==> config.mk <==
export PLATFORM = asap7
export DESIGN_NAME = tsu_queue_arb
export DESIGN_NICKNAME = d
export VERILOG_FILES = /design/src/rtl/tsu_queue_arb.sv
export SDC_FILE = /design/constraint.sdc
export NUM_CORES = 1
export LEC_CHECK = 0
export BUFFER_PORTS_ARGS = -buffer_cell BUFx2_ASAP7_75t_R
export CAP_MARGIN = 20
export CORE_MARGIN = 1
export CORE_UTILIZATION = 55
export CORNER = TC
export CTS_BUF_LIST = BUFx8_ASAP7_75t_R
export DETAILED_ROUTE_END_ITERATION = 8
export MAX_ROUTING_LAYER = M5
export PLACE_DENSITY = 0.95
export SYNTH_ARGS = -nofsm -noshare
export SYNTH_HDL_FRONTEND = slang
export SYNTH_SLANG_ARGS = --single-unit
==> constraint.sdc <==
# times in ps, capacitances in fF
create_clock -name q_rd_clk -period 1410 [get_ports q_rd_clk]
set_clock_uncertainty 15 [all_clocks]
set_input_delay 141 -clock q_rd_clk [delete_from_list [all_inputs] [get_ports q_rd_clk]]
set_output_delay 141 -clock q_rd_clk [all_outputs]
set_load 1 [all_outputs]
==> src/rtl/tsu_queue_arb.sv <==
// tsu_queue_arb: pops timestamp entries from the RX and TX TSU queues one at a
// time and presents them on a valid/ready output with the source tagged.
// Configuration macro TSU_QUEUE_ARB_RX_PRIO_EN: when defined, RX has strict
// priority; when undefined (default), the two queues are served round-robin.
module tsu_queue_arb #(
  parameter int DATA_W = 128
) (
  input  logic              q_rd_clk,
  input  logic              rst,

  input  logic [7:0]        rx_q_rd_stat,
  output logic              rx_q_rd_en,
  input  logic [DATA_W-1:0] rx_q_rd_data,

  input  logic [7:0]        tx_q_rd_stat,
  output logic              tx_q_rd_en,
  input  logic [DATA_W-1:0] tx_q_rd_data,

  output logic              ts_valid,
  input  logic              ts_ready,
  output logic              ts_src,
  output logic [DATA_W-1:0] ts_data,

  output logic [15:0]       rx_pop_cnt,
  output logic [15:0]       tx_pop_cnt
);

  typedef enum logic [1:0] {
    IDLE = 2'd0,
    RD   = 2'd1,
    WT   = 2'd2,
    HOLD = 2'd3
  } state_t;

  state_t state;
  state_t next_state;

  // grant doubles as the round-robin "last granted" memory: it only changes
  // on entry to RD, so in IDLE it still names the previous winner (0=RX, 1=TX).
  logic grant;
  logic next_grant;

  logic rx_req;
  logic tx_req;
  logic arb_pick;
  logic next_rx_rd_en;
  logic next_tx_rd_en;
  logic capture;
  logic transfer;

  assign rx_req = (rx_q_rd_stat != 8'd0);
  assign tx_req = (tx_q_rd_stat != 8'd0);

`ifdef TSU_QUEUE_ARB_RX_PRIO_EN
  // RX wins whenever it has anything; TX only when RX is empty.
  assign arb_pick = ~rx_req;
`else
  // On a tie hand the grant to whoever did not win last; otherwise the lone requester.
  assign arb_pick = (rx_req && tx_req) ? ~grant : ~rx_req;
`endif

  // Output entry is valid exactly while parked in HOLD, so reset drops it at once.
  assign ts_valid = (state == HOLD);

  // Next-state, grant and strobe decode; stats are looked at only in IDLE.
  always_comb begin
    next_state    = state;
    next_grant    = grant;
    next_rx_rd_en = 1'b0;
    next_tx_rd_en = 1'b0;
    capture       = 1'b0;
    transfer      = 1'b0;
    case (state)
      IDLE: begin
        if (rx_req || tx_req) begin
          next_state    = RD;
          next_grant    = arb_pick;
          next_rx_rd_en = ~arb_pick;
          next_tx_rd_en = arb_pick;
        end
      end
      RD: begin
        next_state = WT;
      end
      WT: begin
        next_state = HOLD;
        capture    = 1'b1;
      end
      HOLD: begin
        if (ts_ready) begin
          next_state = IDLE;
          transfer   = 1'b1;
        end
      end
      default: begin
        next_state = IDLE;
      end
    endcase
  end

  // State and grant registers; reset leaves TX as last winner so RX goes first.
  always_ff @(posedge q_rd_clk or posedge rst) begin
    if (rst) begin
      state <= IDLE;
      grant <= 1'b1;
    end else begin
      state <= next_state;
      grant <= next_grant;
    end
  end

  // Pop strobes are flopped so each is high for exactly the one RD cycle.
  always_ff @(posedge q_rd_clk or posedge rst) begin
    if (rst) begin
      rx_q_rd_en <= 1'b0;
      tx_q_rd_en <= 1'b0;
    end else begin
      rx_q_rd_en <= next_rx_rd_en;
      tx_q_rd_en <= next_tx_rd_en;
    end
  end

  // Queue data is valid during WT; latch it with its source and hold through HOLD.
  always_ff @(posedge q_rd_clk or posedge rst) begin
    if (rst) begin
      ts_data <= '0;
      ts_src  <= 1'b0;
    end else if (capture) begin
      ts_data <= grant ? tx_q_rd_data : rx_q_rd_data;
      ts_src  <= grant;
    end
  end

  // Delivered-entry counters, bumped on the accepting edge and wrapping naturally.
  always_ff @(posedge q_rd_clk or posedge rst) begin
    if (rst) begin
      rx_pop_cnt <= 16'd0;
      tx_pop_cnt <= 16'd0;
    end else if (transfer) begin
      if (ts_src) begin
        tx_pop_cnt <= tx_pop_cnt + 16'd1;
      end else begin
        rx_pop_cnt <= rx_pop_cnt + 16'd1;
      end
    end
  end

endmodule
==> results of run 1 <==
==> metal layers <==
layer  up-vias  GRT usage
M1        4085          -
M2        5675     0.2781
M3        1035     0.2539
M4         264    0.06082
M5           0    0.05550
M6           0          -
M7           -          -
==> state kept, by name, summed over array words and instances (netlist names) <==
signal	flops
tx_q_rd_en	1
ts_data	128
ts_src	1
tx_pop_cnt	16
rx_pop_cnt	16
state	2
rx_q_rd_en	1
grant	1
==> worst register-to-register path, delay by kind of cell, from the launching register on <==
family / cells / stage delay [ps]
AOI/OAI and AO/OA: 2 / 61
and+or+nand+nor: 1 / 93
buffers and inverters: 2 / 195
DFF: 1 / 79
==> cell usage in the layout, fill, tap and decap left out, types with 3 or more instances in the layout <==
| cell type | n |
|---|---|
| BUFx2 | 438 |
| INVx1 | 293 |
| DFFASRHQNx1 | 166 |
| TIEHIx1 | 166 |
| NAND2x1 | 130 |
| OA211x2 | 128 |
| AOI21x1 | 128 |
| BUFx8 | 19 |
| OR4x1 | 16 |
| XNOR2x1 | 15 |
| OR3x1 | 14 |
| XNOR2x2 | 12 |
| OR5x1 | 9 |
| AND2x2 | 8 |
| OAI21x1 | 5 |
| INVx5 | 5 |
| OA21x2 | 4 |
| OR2x2 | 3 |
| NOR2x1 | 3 |
| BUFx3 | 3 |
==> worst max-delay path by stage <==
stage | slack [ps] | from | endpoint
after floorplan | 623 | rst | grant$_DFFE_PP1P_
after global placement | 986 | rst | grant$_DFFE_PP1P_
after detailed placement | 983 | rst | grant$_DFFE_PP1P_
after CTS | 992 | grant$_DFFE_PP1P_ | ts_data[40]$_DFFE_PP0P_
after global routing | 945 | grant$_DFFE_PP1P_ | ts_data[89]$_DFFE_PP0P_
final | 947 | grant$_DFFE_PP1P_ | ts_data[89]$_DFFE_PP0P_
==> cell usage after synthesis, types with 3 or more instances <==
library cell and n:
DFFASRHQNx1 166, NAND2x1 130, AOI21x1 128, OA21x2 4, AND2x2 8, OR2x2 3, OA211x2 128, BUFx2 58
OAI21x1 5, NOR2x1 3, XNOR2x1 15, INVx1 295, BUFx6f 3, XNOR2x2 12, OR3x1 14, OR4x1 16
OR5x1 9
==> power by group <==
| group | switching (W) | internal, W |
|---|---|---|
| Combinational | 0.000197 | 0.000180 |
| Clock | 0.0000574 | 0.0000515 |
| Sequential | 0.0000566 | 0.000239 |
| Total | 0.000312 | 0.000470 |
==> cell type report <==
type	instances	area (sq um)	area share
Clock buffer	19	3.324	0.01871
Clock inverter	13	2.377	0.01337
Inverter	296	13.05	0.07343
Multi-Input combinational cell	480	52.46	0.2952
Sequential cell	166	62.93	0.3541
Tap cell	114	3.324	0.01871
Tie cell	166	7.261	0.04086
Timing Repair Buffer	444	32.98	0.1856
==> cells by family (layout without fill, tap and decap cells) <==
group           count (synthesis)  count (layout)  synth area share
simple gates                  186             186            0.1262
flops                         166             166            0.4729
compound gates                267             267            0.2338
xor+xnor                       27              27           0.03419
other cells                     1             166         0.0003287
buf+inv                       357             772            0.1325
==> per-stage QoR <==
stage / hold slack [ps] / instance area (sq um) / util
finish: 41.51 / 177.7 / 0.7450
global route: 42.69 / 177.7 / 0.7450
CTS: 42.15 / 177.3 / 0.7432
detailed placement: 42.73 / 171.6 / 0.7193
global placement: 42.28 / 171.6 / 0.7193
floorplan: 41.03 / 140.3 / -
==> impl_metrics.json, run 1 <==
{
  "grt-ovfl-total": 0,
  "setup_viol": 0,
  "grt_pass1_vias": 10382,
  "ff2ff_setup_slack_ps": 947,
  "hpwl_mm": 2.656,
  "drive_gt1_frac": 0.4009,
  "crit_arrival_ps": 491,
  "final_antenna_net_count": 0,
  "post-cts-setup-buffer-count": 0,
  "vias_per_cell": 6.513,
  "place_ws_ps": 983.4,
  "clk_latency_ps": 64,
  "ys_seq_area_frac": 0.4729,
  "cp.depth": 5,
  "reg2reg_to": "ts_data[89]$_DFFE_PP0P_",
  "worstHoldStart": "ts_data[31]$_DFFE_PP0P_",
  "crit_type": "flip-flop to flip-flop",
  "synthDistinctLibCells": 24,
  "h-tree-depth": 4,
  "dp.cells": 1665,
  "p_leak_nw": 118.9,
  "die_area_sq_um": 308.1,
  "finalCritPeriodShare": 0.3281,
  "pin_count": 439,
  "synth_top_flop_cell": "DFFASRHQNx1",
  "ir_drop_uv": 1772,
  "synthArstFlopShare": 1.000,
  "clock_path_buffers": 2,
  "crit_buf_inv": 2,
  "drtPass1Iterations": 5,
  "final_net_count": 1846,
  "finalHoldViolations": 0,
  "clock_sinks": 166,
  "die_x_microns": 17.55,
  "ys_top_cells_by_area": "DFFASRHQNx1, AOI21x1, OA211x2, INVx1, NAND2x1",
  "grt_max_degree": 130,
  "routabilityCongestion": 0.6463,
  "max_stage_delay_ps": 79,
  "dr_wl_m3_mm": 1.568,
  "finalMaxSlewViolations": 34,
  "whs_path_depth": 1,
  "final.setup.worst_slack_ps": 947.4,
  "vias": 11059,
  "min_path_type": "flip-flop to flip-flop",
  "fill_cells": 1110,
  "cp-end-kind": "flip-flop",
  "clockRootBuffer": "BUFx8",
  "synth_largest_area_cell": "DFFASRHQNx1",
  "power.density_mw_per_mm2": 4400,
  "fmax_ghz": 2.162,
  "startpoint_type": "flip-flop",
  "drt-m2-wl_microns": 955,
  "ys_seq_elements": 166,
  "grtUsageTotal": 0.1705,
  "clk_pin_slew_ps": 23,
  "core_area_sq_um": 238.5,
  "synth_top_area_frac": 0.4729,
  "wl_per_cell_microns": 2.004,
  "cts_buffers": 17,
  "synth_area_sq_um": 133.1,
  "rr_startpoint": "grant$_DFFE_PP1P_",
  "status": "finished with violations",
  "violations": "slew limit",
  "worst_hold_path.endpoint": "ts_data[31]$_DFFE_PP0P_",
  "fin_cells": 1698,
  "syn2layout_area_growth_pct": 33.55,
  "num_rows": 57,
  "drt_iter0_drc": 355,
  "critPathTopFamily": "buffers and inverters",
  "cp.required_ps": 1438,
  "ctsResizeCount": 0,
  "drc": 0,
  "max_slew_margin": -0.1073,
  "grt_pass1_wl_mm": 5.179,
  "cts_tree": "built",
  "antenna-diode-count": 0,
  "avgSynthCellArea_sq_um": 0.1325,
  "routed_wl_mm": 3.403,
  "worstRegToRegCells": 5,
  "portBuffers": 438,
  "tns_ps": 0,
  "rsz0062_at_grt": "no",
  "tightest_slew_ps": 354.3,
  "netlist_instances": 1004,
  "highest_layer": "M5",
  "period_needed_ps": 462.6,
  "wl_m4_microns": 611,
  "ctsHoldBuffers": 0,
  "yosys_warnings": 1,
  "max-cap-violations": 0,
  "dieHeight_microns": 17.55,
  "crit_fanout": 102,
  "p_total_w": 0.0007819,
  "initial_utilization": 0.5579,
  "path_cells": "INVx4 > BUFx6f > NAND2x1 > OA211x2 > AOI21x1",
  "cp_slowest_cell": "DFFASRHQNx1"
}
Power figures use the tool's default switching activity.
==> inputs of run 2 (changes only) <==
Settings changed: CORE_UTILIZATION 55 to 46, PLACE_DENSITY 0.95 to 0.9.
Clock period 1410 ps to 410 ps, I/O delays scaled along.
==> run 2 against run 1 <==
  * The run now ends clean
  * Non-clock buffer count rose by 269
  * Routed wire length rose by 20%
  * Via count increased by 15%
  * Count of clock-buffer cells in the layout decreased by 2
  * Clock power increased to 3.3 times the previous value
  * Critical path depth increased by 1
  * Global-route usage grew 0.47 points
  * Fmax grew 21%
  * Critical endpoint is now ts_data[34]$_DFFE_PP0P_
  * Largest cell class unchanged
  * Highest routed layer unchanged
==> impl_metrics.json, run 2 (synthesis gave the netlist of run 1 again) <==
{
  "max-cap-violations": 0,
  "cts_buffers": 17,
  "finalHoldViolations": 0,
  "final_net_count": 2115,
  "pin_count": 439,
  "grt-ovfl-total": 0,
  "crit_type": "flip-flop to flip-flop",
  "tightest_slew_ps": 230.9,
  "finalCritPeriodShare": 0.9357,
  "clkPwrFrac": 0.126,
  "finalMaxSlewViolations": 0,
  "antenna-diode-count": 0,
  "clk_latency_ps": 67,
  "fmax_ghz": 2.607,
  "final.setup.worst_slack_ps": 26.36,
  "largest_register": "ts_data",
  "p_leak_nw": 142.2,
  "final_antenna_net_count": 0,
  "dieHeight_microns": 19.01,
  "drt_iter0_drc": 274,
  "cp-end-kind": "flip-flop",
  "tns_ps": 0,
  "path_cells": "INVx1 > AND2x2 > BUFx3 > OA211x2 > BUFx2 > AOI21x1",
  "startpoint_type": "flip-flop",
  "drc": 0,
  "max_stage_delay_ps": 90,
  "critPathTopFamily": "buffers and inverters",
  "die_x_microns": 19.01,
  "max_slew_margin": 0.2783,
  "place_ws_ps": 73.23,
  "clk_pin_slew_ps": 21,
  "rsz0062_at_grt": "no",
  "grt_pass1_vias": 12190,
  "fill_cells": 1117,
  "status": "finished clean",
  "core_area_sq_um": 283.8,
  "grt_max_degree": 77,
  "drtPass1Iterations": 4,
  "fin_cells": 1977,
  "largest_reg_flops": 128,
  "initial_utilization": 0.4688,
  "crit_buf_inv": 3,
  "internal_power_w": 0.001730,
  "crit_arrival_ps": 409,
  "wl_per_cell_microns": 2.058,
  "grt_pass1_wl_mm": 6.241,
  "clock_path_buffers": 2,
  "die_area_sq_um": 361.3,
  "min_path_type": "input pin to flip-flop",
  "routabilityCongestion": 0.6660,
  "period_needed_ps": 383.6,
  "ir_drop_uv": 6218,
  "post-cts-setup-buffer-count": 0,
  "portBuffers": 438,
  "syn2layout_area_growth_pct": 48.60,
  "cp.required_ps": 435,
  "power.density_mw_per_mm2": 14590,
  "dp.cells": 1693,
  "crit_fanout": 69,
  "routed_wl_mm": 4.068,
  "setup_viol": 0,
  "vias": 12755,
  "cp_slowest_cell": "DFFASRHQNx1",
  "layout_common_cells": "BUFx2, INVx1, DFFASRHQNx1, TIEHIx1, NAND2x1",
  "h-tree-depth": 4,
  "clockRootBuffer": "BUFx8",
  "switching_share": 0.4003,
  "p_comb_frac": 0.519,
  "switchingPower_w": 0.001155,
  "drive_gt1_frac": 0.4879,
  "vias_per_cell": 6.452,
  "num_rows": 62,
  "pwr-share-seq": 0.355,
  "largest_registers": "ts_data x128, rx_pop_cnt x16, tx_pop_cnt x16",
  "grtUsageTotal": 0.1753,
  "cts_tree": "built",
  "clock_sinks": 166,
  "hpwl_mm": 2.707,
  "layout_commonest_cell": "BUFx2"
}
run 2: path summary, 6_finish.rpt:
path                                          start  slack [ps]                       end  cells past startpoint
setup reg to reg               state[1]$_DFFE_PP0P_          26   ts_data[34]$_DFFE_PP0P_                      6
max in group asynchronous                       rst         223   ts_data[23]$_DFFE_PP0P_                      4
setup / recovery               state[1]$_DFFE_PP0P_          26   ts_data[34]$_DFFE_PP0P_                      6
min in group asynchronous                       rst           6  ts_data[100]$_DFFE_PP0P_                      3
hold reg to reg            ts_data[114]$_DFFE_PP0P_          42  ts_data[114]$_DFFE_PP0P_                      1
hold / removal                     rx_q_rd_data[49]           1   ts_data[49]$_DFFE_PP0P_                      4
run 2: layer usage:
metal | track usage | vias up | routed length [microns]
M7 | - | - | 0
M6 | - | 0 | 0
M5 | 0.04825 | 0 | 254
M4 | 0.05500 | 258 | 590
M3 | 0.2843 | 1239 | 2044
M2 | 0.2702 | 6635 | 1179
M1 | - | 4623 | -
run 2: worst min-delay path, stage by stage:
cell     delay [ps]
BUFx2            15
INVx1             9
OA211x2          26
AOI21x1           8
run 2: final cells by class:
cell class	instances	area [sq um]	share of cell area
Clock buffer	17	2.974	0.01504
Clock inverter	15	2.304	0.01165
Inverter	296	13.05	0.06600
Multi-Input combinational cell	480	52.46	0.2653
Sequential cell	166	62.93	0.3183
Tap cell	124	3.616	0.01829
Tie cell	166	7.261	0.03672
Timing Repair Buffer	713	53.13	0.2687
run 2: through the flow:
| stage | instance area [sq um] | utilization | total power [W] | hold WS (ps) |
|---|---|---|---|---|
| CTS | 197.6 | 0.6963 | 0.002848 | 0.2409 |
| global route | 197.7 | 0.6966 | 0.002978 | 0.5107 |
| floorplan | 140.3 | - | 0.001935 | 41.03 |
| global placement | 174.1 | 0.6133 | 0.002316 | 42.24 |
| detailed placement | 174.1 | 0.6133 | 0.002341 | 42.71 |
| finish | 197.7 | 0.6966 | 0.002885 | 1.228 |
run 2: power groups by stage:
stage	logic [W]	registers (W)	clock network, W
2_1_floorplan	0.000938	0.000997	0
3_3_place_gp	0.00129	0.00102	0
3_5_place_dp	0.00131	0.00103	0
4_1_cts	0.00147	0.00102	0.000365
5_1_grt	0.00156	0.00104	0.000379
6_report	0.00150	0.00102	0.000364
run 2: repair_timing:
| action | in CTS | in global routing |
|---|---|---|
| endpoints found under the hold margin | 152 | 1 |
| gates resized for setup | 0 | 0 |
| hold buffers | 251 | 1 |
